<file path="config.mk">
export PLATFORM = asap7
export DESIGN_NAME = pipelined_add_sub_flat
export DESIGN_NICKNAME = d
export VERILOG_FILES = /design/src/rtl/pipelined_add_sub_pkg.sv /design/src/rtl/pipelined_add_sub_if.sv /design/src/rtl/pipelined_add_sub_add_segment.sv /design/src/rtl/pipelined_add_sub.sv /design/src/flat_wrapper.sv
export SDC_FILE = /design/constraint.sdc
export NUM_CORES = 1
export LEC_CHECK = 0
export BUFFER_PORTS_ARGS = -buffer_cell BUFx2_ASAP7_75t_R
export CAP_MARGIN = 30
export CORE_MARGIN = 1.2
export CORE_UTILIZATION = 35
export CORNER = WC
export CTS_BUF_LIST = BUFx8_ASAP7_75t_R
export CTS_CLUSTER_DIAMETER = 30
export DETAILED_ROUTE_END_ITERATION = 6
export SYNTH_ARGS = -nofsm -noshare
export SYNTH_HDL_FRONTEND = slang
export SYNTH_SLANG_ARGS = --single-unit
</file>
<file path="constraint.sdc">
# times in ps, capacitances in fF
create_clock -name clk -period 1440 [get_ports clk]
set_input_delay 216 -clock clk [delete_from_list [all_inputs] [get_ports clk]]
set_output_delay 216 -clock clk [all_outputs]
set_load 0.5 [all_outputs]
</file>
<file path="src/rtl/pipelined_add_sub_pkg.sv">
// pipelined_add_sub_pkg: shared op encodings and flag bit positions for the add/sub pipeline
package pipelined_add_sub_pkg;

    typedef enum logic [1:0] {
        ALU_ADD = 2'b00,
        ALU_SUB = 2'b01,
        ALU_ADC = 2'b10,
        ALU_SBC = 2'b11
    } alu_op_e;

    localparam int FLAG_V = 0;
    localparam int FLAG_C = 1;
    localparam int FLAG_Z = 2;
    localparam int FLAG_N = 3;

endpackage

</file>
<file path="src/rtl/pipelined_add_sub_if.sv">
// pipelined_add_sub_if: operand/result handshake bundle for the pipelined adder/subtractor
interface pipelined_add_sub_if #(parameter int WIDTH = 16);

    logic             in_valid;
    logic             in_ready;
    logic [WIDTH-1:0] a;
    logic [WIDTH-1:0] b;
    logic [1:0]       op;
    logic             cin;
    logic             out_valid;
    logic             out_ready;
    logic [WIDTH-1:0] sum;
    logic             carry;
    logic             overflow;
    logic             zero;
    logic             negative;

    modport master (
        output in_valid, a, b, op, cin, out_ready,
        input  in_ready, out_valid, sum, carry, overflow, zero, negative
    );

    modport slave (
        input  in_valid, a, b, op, cin, out_ready,
        output in_ready, out_valid, sum, carry, overflow, zero, negative
    );

endinterface

</file>
<file path="src/rtl/pipelined_add_sub_add_segment.sv">
// add_segment: SEG-bit ripple adder slice exposing the carry into its top bit for overflow
module add_segment #(parameter int SEG = 4) (
    input  logic [SEG-1:0] a,
    input  logic [SEG-1:0] b,
    input  logic           cin,
    output logic [SEG-1:0] sum,
    output logic           cout,
    output logic           c_msb
);

    assign {cout, sum} = {1'b0, a} + {1'b0, b} + {{SEG{1'b0}}, cin};
    assign c_msb = sum[SEG-1] ^ a[SEG-1] ^ b[SEG-1];

endmodule

</file>
<file path="src/rtl/pipelined_add_sub.sv">
// pipelined_add_sub: segmented-carry add/sub pipeline with N/Z/C/V flags and valid/ready stalling
module pipelined_add_sub #(
    parameter int WIDTH = 16,
    parameter int SEG   = 4
) (
    input logic              clk,
    input logic              rst_n,
    pipelined_add_sub_if.slave bus
);

    import pipelined_add_sub_pkg::*;

    localparam int STAGES = WIDTH / SEG;
    localparam int L      = STAGES - 1;

    logic             en, inv, c0;
    logic             s_v [STAGES];
    logic             s_c [STAGES];
    logic [WIDTH-1:0] s_a [STAGES];
    logic [WIDTH-1:0] s_b [STAGES];
    logic [WIDTH-1:0] s_ps[STAGES];
    logic [WIDTH-1:0] m_ps[STAGES];
    logic             r_v [STAGES];
    logic             r_c [STAGES];
    logic [WIDTH-1:0] r_a [STAGES];
    logic [WIDTH-1:0] r_b [STAGES];
    logic [WIDTH-1:0] r_ps[STAGES];
    logic [SEG-1:0]   seg_sum [STAGES];
    logic             seg_cout[STAGES];
    logic             seg_cmsb[STAGES];
    logic             out_valid, carry, overflow, zero, negative;
    logic [WIDTH-1:0] sum;

    assign en           = ~(out_valid & ~bus.out_ready);
    assign bus.in_ready = rst_n & en;
    assign inv          = (bus.op == ALU_SUB) || (bus.op == ALU_SBC);
    assign c0           = ((bus.op == ALU_ADC) || (bus.op == ALU_SBC)) ? bus.cin : inv;

    // Stage inputs: stage 0 sees the incoming beat, later stages their skew registers
    always_comb begin
        s_v[0]  = bus.in_valid;
        s_a[0]  = bus.a;
        s_b[0]  = inv ? ~bus.b : bus.b;
        s_c[0]  = c0;
        s_ps[0] = '0;
        for (int k = 1; k < STAGES; k++) begin
            s_v[k]  = r_v[k];
            s_a[k]  = r_a[k];
            s_b[k]  = r_b[k];
            s_c[k]  = r_c[k];
            s_ps[k] = r_ps[k];
        end
    end

    for (genvar i = 0; i < STAGES; i++) begin : g_seg
        add_segment #(.SEG(SEG)) u_seg (
            .a     (s_a[i][i*SEG +: SEG]),
            .b     (s_b[i][i*SEG +: SEG]),
            .cin   (s_c[i]),
            .sum   (seg_sum[i]),
            .cout  (seg_cout[i]),
            .c_msb (seg_cmsb[i])
        );
    end

    // Splice each stage's freshly resolved segment into the partial sum it carries
    always_comb begin
        for (int k = 0; k < STAGES; k++) begin
            m_ps[k]                = s_ps[k];
            m_ps[k][k*SEG +: SEG]  = seg_sum[k];
        end
    end

    // Skew registers advance together, bubbles included, unless the output is stalled
    always_ff @(posedge clk or negedge rst_n) begin
        if (!rst_n) begin
            for (int k = 0; k < STAGES; k++) begin
                r_v[k]  <= 1'b0;
                r_c[k]  <= 1'b0;
                r_a[k]  <= '0;
                r_b[k]  <= '0;
                r_ps[k] <= '0;
            end
        end else if (en) begin
            for (int k = 1; k < STAGES; k++) begin
                r_v[k]  <= s_v[k-1];
                r_c[k]  <= seg_cout[k-1];
                r_a[k]  <= s_a[k-1];
                r_b[k]  <= s_b[k-1];
                r_ps[k] <= m_ps[k-1];
            end
        end
    end

    // Final stage registers the assembled sum and flags, touching data only for valid beats
    always_ff @(posedge clk or negedge rst_n) begin
        if (!rst_n) begin
            out_valid <= 1'b0;
            sum       <= '0;
            carry     <= 1'b0;
            overflow  <= 1'b0;
            zero      <= 1'b0;
            negative  <= 1'b0;
        end else if (en) begin
            out_valid <= s_v[L];
            if (s_v[L]) begin
                sum      <= m_ps[L];
                carry    <= seg_cout[L];
                overflow <= seg_cout[L] ^ seg_cmsb[L];
                zero     <= m_ps[L] == '0;
                negative <= m_ps[L][WIDTH-1];
            end
        end
    end

    assign bus.out_valid = out_valid;
    assign bus.sum       = sum;
    assign bus.carry     = carry;
    assign bus.overflow  = overflow;
    assign bus.zero      = zero;
    assign bus.negative  = negative;

endmodule

</file>
<file path="src/flat_wrapper.sv">
// flat-port wrapper written by rule: the top's interface ports become plain ports
module pipelined_add_sub_flat import pipelined_add_sub_pkg::*;
#(
    parameter int WIDTH = 16,
    parameter int SEG   = 4
)
  (clk, rst_n, bus_in_valid, bus_a, bus_b, bus_op, bus_cin, bus_out_ready, bus_in_ready, bus_out_valid, bus_sum, bus_carry, bus_overflow, bus_zero, bus_negative);
  pipelined_add_sub_if #(.WIDTH(WIDTH)) bus_i ();
  input logic clk;
  input logic rst_n;
  input wire logic [$bits(bus_i.in_valid)-1:0] bus_in_valid;
  input wire logic [$bits(bus_i.a)-1:0] bus_a;
  input wire logic [$bits(bus_i.b)-1:0] bus_b;
  input wire logic [$bits(bus_i.op)-1:0] bus_op;
  input wire logic [$bits(bus_i.cin)-1:0] bus_cin;
  input wire logic [$bits(bus_i.out_ready)-1:0] bus_out_ready;
  output wire logic [$bits(bus_i.in_ready)-1:0] bus_in_ready;
  output wire logic [$bits(bus_i.out_valid)-1:0] bus_out_valid;
  output wire logic [$bits(bus_i.sum)-1:0] bus_sum;
  output wire logic [$bits(bus_i.carry)-1:0] bus_carry;
  output wire logic [$bits(bus_i.overflow)-1:0] bus_overflow;
  output wire logic [$bits(bus_i.zero)-1:0] bus_zero;
  output wire logic [$bits(bus_i.negative)-1:0] bus_negative;
  assign bus_i.in_valid = bus_in_valid;
  assign bus_i.a = bus_a;
  assign bus_i.b = bus_b;
  assign bus_i.op = bus_op;
  assign bus_i.cin = bus_cin;
  assign bus_i.out_ready = bus_out_ready;
  assign bus_in_ready = bus_i.in_ready;
  assign bus_out_valid = bus_i.out_valid;
  assign bus_sum = bus_i.sum;
  assign bus_carry = bus_i.carry;
  assign bus_overflow = bus_i.overflow;
  assign bus_zero = bus_i.zero;
  assign bus_negative = bus_i.negative;
  pipelined_add_sub #(.WIDTH(WIDTH), .SEG(SEG)) u_core (.clk(clk), .rst_n(rst_n), .bus(bus_i));
endmodule
</file>
==> results.json, run 1 <==
{
  "synth.most_common_cell": "DFFASRHQNx1_ASAP7_75t_R",
  "worst-path-max-fanout": 18,
  "place.port_buffers": 60,
  "ys_seq_elements": 98,
  "timing_worst_setup_path_type": "in -> out",
  "cp_data_arrival_time_ps": 414,
  "num_vias": 3856,
  "clk-insertion-delay-late_ps": 78,
  "area_growth_pct": 16.1,
  "postLayoutSetupSlackWorst_ps": 810,
  "insertedDiodeCount": 0,
  "relSlewSlack": 0.229,
  "place_ws_ps": 782,
  "cts_buffers": 9,
  "synth_async_sr_flop_share": 1.00,
  "report.final.slew_viol_count": 0,
  "final.fill_count": 988,
  "drt-m2-wl_microns": 456,
  "grt_pass1_wl_mm": 1.81,
  "placer_congestion_estimate": 0.530,
  "grt_max_degree": 99,
  "cts_hold_buffers": 0,
  "design.core.area_sq_um": 193,
  "ctsLongestPathBuffers": 2,
  "design.die.area_sq_um": 273,
  "rsz0062_at_grt": "no",
  "design.portCount": 61,
  "finalWorstPathRequiredPeriod_ps": 630,
  "synth-simple-area-share": 0.145,
  "floorplan.initialDensity": 0.361,
  "tritoncts": "done",
  "wl_per_cell_microns": 1.60,
  "post_drt_via_cell_ratio": 5.70,
  "number_of_library_cell_types_mapped_by_synthesis": 28,
  "setup_viol": 0,
  "leakage_power_uw": 0.673,
  "yosys-top-cells-area": "DFFASRHQNx1_ASAP7_75t_R (53%), AOI21x1_ASAP7_75t_R (6.0%), AND2x2_ASAP7_75t_R (5.5%), AO21x1_ASAP7_75t_R (4.0%), XOR2x2_ASAP7_75t_R (3.9%)",
  "h-tree-depth": 3,
  "share_of_the_clock_period_used_by_the_worst_path": 0.438,
  "detail-route-antenna-nets": 0,
  "max_slew.worst_pin.slew_ps": 247,
  "post_cts.repair.setup_buffers": 0,
  "synth.yosys.warnings": 1,
  "number_of_cell_rows": 51,
  "netlist_instances": 421,
  "synth_fa_ha_area_frac": 0.0482,
  "post-route-drc-count": 0,
  "die_width_microns": 16.5,
  "grt_pass1_vias": 3675,
  "cp_required_ps": 1224,
  "power_uw": 281,
  "number_of_drc_markers_after_the_initial_detailed_route_iteration": 86,
  "power.density_nw_per_um2": 3460,
  "final-hold-violation-count": 0,
  "min-delay-path-class": "reg -> reg",
  "timing.hold.worst_path_depth": 1,
  "synth_xor_xnor_area_share": 0.0574,
  "cts_root_buffer": "BUFx8_ASAP7_75t_R",
  "finalWirelength_mm": 1.08,
  "netlist_area_sq_um": 69.9,
  "timing.critical_path.to_type": "output pin",
  "setup-tns-final_ps": 0,
  "post_synth_most_frequent_cells": "DFFASRHQNx1_ASAP7_75t_R (98), AND2x2_ASAP7_75t_R (44), INVx1_ASAP7_75t_R (43)",
  "peak_vdd_ir_mv": 0.898,
  "clock_sink_count": 98,
  "yosysTopAreaCell": "DFFASRHQNx1_ASAP7_75t_R",
  "fraction_of_the_mapped_netlist_area_in_compound_gates": 0.148,
  "cp-start-kind": "primary input",
  "drive_gt1_frac": 0.334,
  "wire_length_on_m3_microns": 482,
  "drt_pass1_iterations": 3,
  "yosys_most_used_dff": "DFFASRHQNx1_ASAP7_75t_R",
  "drv.max_cap_violation_count": 0,
  "synth_comb_area_leader": "compound AO/OA/AOI/OAI gates",
  "syn-mean-instance-area_sq_um": 0.166,
  "hpwl_microns": 787,
  "outcome": "finished, final reports clean",
  "clock.fmax_mhz": 1590,
  "synth_top_area_share": 0.532,
  "clock_skew_ps": 4.74,
  "m4_wirelength_microns": 92,
  "cts_resized": 0,
  "grt.overflow.total": 0,
  "die-height_microns": 16.5,
  "worst_setup_hold_path_clk_slew_ps": 26,
  "reg2regPathDepth": 9,
  "num-nets-final": 620,
  "grtUsageTotal": 0.0518,
  "yosysSeqAreaShare": 0.532
}
-- logic make-up after synthesis --
group / after synthesis
buffers and inverters: 66
adders and majority gates: 19
other: 1
DFF: 98
and+or+nand+nor: 112
xor gates and xnor gates: 25
AOI/OAI and AO/OA: 100
-- flip-flops by register name (all words and copies together) (netlist names) --
signal	flops
u_core.r_b	24
u_core.bus.zero	1
u_core.bus.out_valid	1
u_core.bus.sum	16
u_core.r_c	3
u_core.r_v	3
u_core.r_a	24
u_core.bus.overflow	1
u_core.m_ps	24
u_core.bus.carry	1
-- metal layers --
metal | global-route usage | part of all wire
M7 | 0 | 0
M2 | 0.122 | 0.42
M6 | 0 | 0
M4 | 0.0193 | 0.085
M5 | 0.0226 | 0.046
M3 | 0.0924 | 0.45
-- cell usage in the layout (no fill, tap or decap) --
cell type | Yosys | final
NOR2x1_ASAP7_75t_R | 26 | 26
AND2x4_ASAP7_75t_R | 2 | 2
OR3x1_ASAP7_75t_R | 2 | 2
AND3x1_ASAP7_75t_R | 1 | 1
DFFASRHQNx1_ASAP7_75t_R | 98 | 98
AO21x2_ASAP7_75t_R | 3 | 3
AND5x1_ASAP7_75t_R | 1 | 1
BUFx4_ASAP7_75t_R | 0 | 1
XOR2x2_ASAP7_75t_R | 17 | 17
NAND2x1_ASAP7_75t_R | 27 | 27
FAx1_ASAP7_75t_R | 12 | 12
OA211x2_ASAP7_75t_R | 1 | 1
XNOR2x2_ASAP7_75t_R | 8 | 8
INVx1_ASAP7_75t_R | 43 | 43
BUFx5_ASAP7_75t_R | 0 | 1
BUFx8_ASAP7_75t_R | 0 | 11
NOR2x2_ASAP7_75t_R | 2 | 2
MAJx2_ASAP7_75t_R | 7 | 7
INVx3_ASAP7_75t_R | 0 | 3
AOI21x1_ASAP7_75t_R | 36 | 36
AND4x1_ASAP7_75t_R | 4 | 4
OR2x2_ASAP7_75t_R | 3 | 3
OAI21x1_ASAP7_75t_R | 2 | 2
INVx2_ASAP7_75t_R | 0 | 2
TIEHIx1_ASAP7_75t_R | 1 | 98
AO21x1_ASAP7_75t_R | 32 | 32
BUFx6f_ASAP7_75t_R | 8 | 1
AND2x2_ASAP7_75t_R | 44 | 44
BUFx2_ASAP7_75t_R | 7 | 60
OA21x2_ASAP7_75t_R | 26 | 26
-- per-stage QoR --
stage,utilization,hold WS (ps),instances,cell area (sq um)
after floorplan,-,79.4,518,74.1
after global placement,0.408,81.4,660,78.8
after detailed placement,0.408,82.0,660,78.8
after CTS,0.419,78.0,676,81.1
after global routing,0.419,80.5,676,81.1
final,0.419,76.2,676,81.1
-- worst paths after layout --
| kind | slack, ps | from | end |
|---|---|---|---|
| max | 810 | bus_out_ready | bus_in_ready |
| min | 76 | u_core.m_ps[20] | u_core.m_ps[4] |
| max reg2reg | 897 | u_core.r_b[12] | u_core.bus.zero |
| min reg2reg | 76 | u_core.m_ps[20] | u_core.m_ps[4] |
| max in group asynchronous | 1121 | rst_n | u_core.m_ps[34] |
| min in group asynchronous | 147 | rst_n | u_core.bus.overflow |
-- where the power goes --
group          switching [uW]  leakage (uW)  total, uW  internal (uW)
combinational            54.0         0.384        116           61.7
clock                    20.6        0.0409       41.8           21.2
sequential               19.2         0.248        123            103
-- cell type report --
type,instances,area [sq um],share of cell area
clock inverters,5,0.335,0.00414
multi-input cells,256,27.8,0.343
tie cells,98,4.29,0.0529
repair buffers,63,4.74,0.0584
flip-flops and latches,98,37.1,0.458
inverters,43,1.88,0.0232
clock buffers,11,1.92,0.0237
well taps,102,2.97,0.0367
-- critical path, stage by stage --
cell and delay [ps]:
BUFx2_ASAP7_75t_R 32, OR2x2_ASAP7_75t_R 76, AND2x2_ASAP7_75t_R 55, BUFx2_ASAP7_75t_R 30
Power figures use the tool's default switching activity.
==> run 2, diff against run 1 <==
clock period = 538 ps   (was 1440 ps; I/O delays follow)
==> results.json, run 2 (synthesis results as in run 1) <==
{
  "place.port_buffers": 60,
  "floorplan.initialDensity": 0.361,
  "number_of_drc_markers_after_the_initial_detailed_route_iteration": 97,
  "grt_max_degree": 80,
  "drt-m2-wl_microns": 474,
  "design.portCount": 61,
  "clock.fmax_mhz": 1940,
  "area_growth_pct": 16.5,
  "clock_skew_ps": 5.27,
  "wl_per_cell_microns": 1.64,
  "clk-insertion-delay-late_ps": 78,
  "logic_gate_share_of_total_power": 0.423,
  "design.die.area_sq_um": 273,
  "final-hold-violation-count": 0,
  "tritoncts": "done",
  "drive_gt1_frac": 0.342,
  "power.density_nw_per_um2": 9190,
  "placer_congestion_estimate": 0.511,
  "cts_buffers": 9,
  "cp-start-kind": "flip-flop",
  "post-route-drc-count": 0,
  "dp.cells": 667,
  "stdcell_count": 684,
  "ctsLongestPathBuffers": 2,
  "h-tree-depth": 3,
  "detail-route-antenna-nets": 0,
  "worst_setup_hold_path_clk_slew_ps": 27,
  "peak_vdd_ir_mv": 2.30,
  "drv.max_cap_violation_count": 0,
  "cp_slowest_stage_delay_ps": 87,
  "timing.critical_path.to_type": "flip-flop",
  "m4_wirelength_microns": 86,
  "grt_pass1_wl_mm": 1.88,
  "power.switching_fraction": 0.340,
  "layout.cells.most_common_list": "DFFASRHQNx1_ASAP7_75t_R (98), TIEHIx1_ASAP7_75t_R (98), BUFx2_ASAP7_75t_R (66), INVx1_ASAP7_75t_R (44), AND2x2_ASAP7_75t_R (44)",
  "wire_length_on_m3_microns": 517,
  "min-delay-path-class": "in -> async",
  "num-nets-final": 628,
  "drt_pass1_iterations": 3,
  "cp_data_arrival_time_ps": 565,
  "clock_sink_count": 98,
  "number_of_cell_rows": 51,
  "worst-path-max-fanout": 2,
  "route.top_layer_used": "M5",
  "die_width_microns": 16.5,
  "finalWirelength_mm": 1.13,
  "multi_input_area_sq_um": 27.8,
  "cts_root_buffer": "BUFx8_ASAP7_75t_R",
  "outcome": "finished, final reports clean",
  "timing_worst_setup_path_type": "reg -> reg",
  "share_clk_of_total_power": 0.138,
  "setup-tns-final_ps": 0,
  "num_vias": 3917,
  "report.final.slew_viol_count": 0,
  "final.fill_count": 992,
  "sequential_cell_area_sq_um": 37.1,
  "grt_pass1_vias": 3700,
  "critical_path.cell_chain": "INVx1 -> FAx1 -> MAJx2 -> MAJx2 -> INVx1 -> FAx1 -> AND4x1 -> AND4x1 -> AO21x2",
  "rsz0062_at_grt": "no",
  "intPower_uw": 493,
  "relSlewSlack": 0.250,
  "cpMaxStageDelayCell": "DFFASRHQNx1_ASAP7_75t_R",
  "power_uw": 748,
  "max_slew.worst_pin.slew_ps": 240,
  "cp_required_ps": 587,
  "critPathTopFamily": "adder cells",
  "post_drt_via_cell_ratio": 5.73,
  "power.net_switching_uw": 254,
  "share_of_the_clock_period_used_by_the_worst_path": 0.960,
  "leakage_power_uw": 0.675,
  "insertedDiodeCount": 0,
  "grtUsageTotal": 0.0537,
  "final_util": 0.421,
  "grt.overflow.total": 0,
  "setup_viol": 0,
  "hold_worst_slack_ps": 9.67,
  "finalWorstPathRequiredPeriod_ps": 516,
  "power_frac_seq": 0.439,
  "critical_path.n_buffers_inverters": 2,
  "cts_resized": 0,
  "design.core.area_sq_um": 193,
  "hpwl_microns": 842,
  "die-height_microns": 16.5
}
## run 2: cell types whose count changed in the layout (fill, tap and decap cells not counted), sizes merged
cell | previous run | this run
INV | 48 | 50
BUF | 74 | 80
## run 2: repair_timing
action	CTS	global route
setup buffers	0	1
setup endpoints to repair	0	1
hold buffers	0	0
## run 2: power groups by stage
stage,Combinational [uW],Sequential (uW),Clock (uW)
2_1_floorplan,283,324,0
3_3_place_gp,316,332,0
3_5_place_dp,319,333,0
4_1_cts,320,329,106
5_1_grt,338,333,112
6_report,316,328,103
## run 2: final cells by class
cell class / count / area share
multi-input combinational: 256 / 0.342
timing repair buffer: 71 / 0.0650
clock inverter: 7 / 0.00537
clock buffer: 9 / 0.0193
sequential: 98 / 0.456
inverter: 43 / 0.0231
tie: 98 / 0.0527
tap: 102 / 0.0365
## run 2: metal layers
layer / up-vias / GRT usage
M7: - / 0
M5: 0 / 0.0220
M3: 162 / 0.0956
M2: 2205 / 0.131
M1: 1511 / -
M6: 0 / 0
M4: 39 / 0.0169
## run 2: path summary, 6_finish.rpt
| kind | start | to | slack, ps | depth (start not counted) |
|---|---|---|---|---|
| hold / removal | rst_n | u_core.bus.sum[15] | 10 | 1 |
| setup reg to reg | u_core.r_a[12] | u_core.bus.zero | 22 | 9 |
| setup / recovery | u_core.r_a[12] | u_core.bus.zero | 22 | 9 |
| max in group asynchronous | rst_n | u_core.r_a[47] | 353 | 2 |
| min in group clk | bus_a[6] | u_core.r_a[38] | 30 | 2 |
| hold reg to reg | u_core.m_ps[32] | u_core.m_ps[16] | 77 | 1 |
## run 2: per-stage QoR
stage / area (sq um) / setup WS [ps]
after floorplan: 74.1 / 24.5
after global placement: 79.3 / 25.0
after detailed placement: 79.3 / 13.7
after CTS: 81.3 / 12.0
after global routing: 81.4 / 4.31
final: 81.4 / 21.7
==> run 3, diff against run 2 <==
clock period = 659 ps   (was 538 ps; I/O delays follow)
==> results.json, run 3 (synthesis results as in run 1) <==
{
  "outcome": "finished, final reports clean",
  "setup-tns-final_ps": 0,
  "post_drt_via_cell_ratio": 5.72,
  "floorplan.initialDensity": 0.361,
  "power_uw": 604,
  "grtUsageTotal": 0.0525,
  "die-height_microns": 16.5,
  "cts_hold_buffers": 0,
  "drv.max_cap_violation_count": 0,
  "clock_skew_ps": 4.14,
  "post-route-drc-count": 0,
  "num-nets-final": 623,
  "drive_gt1_frac": 0.329,
  "design.die.area_sq_um": 273,
  "cp_data_arrival_time_ps": 587,
  "finalWorstPathRequiredPeriod_ps": 536,
  "place_ws_ps": 124,
  "power.density_nw_per_um2": 7460,
  "max_slew.worst_pin.slew_ps": 225,
  "worstReg2RegStart": "u_core.r_b[12]",
  "die_width_microns": 16.5,
  "wl_per_cell_microns": 1.64,
  "rsz0062_at_grt": "no",
  "timing.critical_path.to_type": "flip-flop",
  "critical_path.cell_chain": "INVx1 -> FAx1 -> MAJx2 -> MAJx2 -> INVx1 -> FAx1 -> AND4x1 -> AND4x1 -> AO21x2",
  "min-delay-path-class": "in -> reg",
  "clk-insertion-delay-late_ps": 77,
  "post_cts.repair.setup_buffers": 0,
  "dp.cells": 663,
  "num_vias": 3871,
  "relSlewSlack": 0.296,
  "report.final.slew_viol_count": 0,
  "detail-route-antenna-nets": 0,
  "leakage_power_uw": 0.668,
  "insertedDiodeCount": 0,
  "number_of_drc_markers_after_the_initial_detailed_route_iteration": 65,
  "area_growth_pct": 15.8,
  "reg2reg_setup_slack_ps": 123,
  "design.core.area_sq_um": 193,
  "ctsLongestPathBuffers": 2,
  "peak_vdd_ir_mv": 1.80,
  "final-hold-violation-count": 0,
  "postLayoutSetupSlackWorst_ps": 123,
  "hold_path.startpoint": "bus_a[7]",
  "grt.overflow.total": 0,
  "crit_start": "u_core.r_b[12]",
  "design.portCount": 61,
  "drt_pass1_iterations": 3,
  "number_of_cell_rows": 51,
  "cp-start-kind": "flip-flop",
  "share_of_the_clock_period_used_by_the_worst_path": 0.813,
  "grt_max_degree": 53,
  "worst_setup_hold_path_clk_slew_ps": 26,
  "layout.cells.most_common_list": "DFFASRHQNx1_ASAP7_75t_R (98), TIEHIx1_ASAP7_75t_R (98), BUFx2_ASAP7_75t_R (62), INVx1_ASAP7_75t_R (47), AND2x2_ASAP7_75t_R (44)",
  "clock_sink_count": 98,
  "grt_pass1_vias": 3772,
  "cp_required_ps": 710,
  "cts_resized": 0,
  "place.port_buffers": 60,
  "stdcell_count": 677,
  "tritoncts": "done",
  "clock.fmax_mhz": 1870,
  "finalWirelength_mm": 1.11,
  "setup_viol": 0,
  "cpMaxStageDelayCell": "DFFASRHQNx1_ASAP7_75t_R",
  "timing_worst_setup_path_type": "reg -> reg",
  "cts_root_buffer": "BUFx8_ASAP7_75t_R",
  "cts_buffers": 9,
  "hpwl_microns": 822,
  "h-tree-depth": 3,
  "grt_pass1_wl_mm": 1.84,
  "worst-path-max-fanout": 2,
  "placer_congestion_estimate": 0.510,
  "cp_slowest_stage_delay_ps": 86
}
[run 3: area by class of cell]
type / instances / area (sq um)
tap: 102 / 2.97
clock inverter: 4 / 0.175
inverter: 43 / 1.88
multi-input combinational: 256 / 27.8
timing repair buffer: 66 / 4.91
fill: 1004 / 112
tie: 98 / 4.29
sequential: 98 / 37.1
clock buffer: 10 / 1.75
[run 3: metrics by stage]
step / instance area [sq um] / hold WS, ps / util
after global routing: 80.9 / 45.3 / 0.419
after CTS: 80.9 / 47.7 / 0.419
after detailed placement: 79.0 / 82.8 / 0.409
after global placement: 79.0 / 81.1 / 0.409
after floorplan: 74.1 / 70.6 / -
final: 80.9 / 49.7 / 0.419
[run 3: worst paths after layout]
path                                       endpoint  cells past startpoint
worst min register to register      u_core.m_ps[17]                      1
worst max register to register      u_core.bus.zero                      9
worst min-delay path                 u_core.r_a[39]                      2
worst max-delay path                u_core.bus.zero                      9
max in group asynchronous            u_core.r_b[47]                      2
min in group asynchronous       u_core.bus.overflow                      1
[run 3: where the power goes]
| group | internal [uW] | switching (uW) | leakage (uW) | total, uW |
|---|---|---|---|---|
| Clock | 41.2 | 41.8 | 0.0344 | 83.0 |
| Combinational | 134 | 119 | 0.385 | 254 |
| Sequential | 226 | 41.5 | 0.248 | 267 |
| Total | 401 | 202 | 0.668 | 604 |
[run 3: critical path, delay by kind of cell, from the launching register on]
| kind | cells | cell delay [ps] |
|---|---|---|
| compound gates | 1 | 27 |
| fa+ha+maj | 4 | 236 |
| simple gates | 2 | 106 |
| buf+inv | 2 | 53 |
| flops | 1 | 86 |
[run 3: layer usage]
layer  vias to the layer above  part of all wire  wire length [microns]  global-route usage
M7                           -                 0                      0                   0
M1                        1499                 -                      -                   -
M3                         137              0.45                    504              0.0934
M6                           0                 0                      0                   0
M2                        2194              0.43                    474               0.124
M4                          41             0.074                     82              0.0193
M5                           0             0.043                     48              0.0234
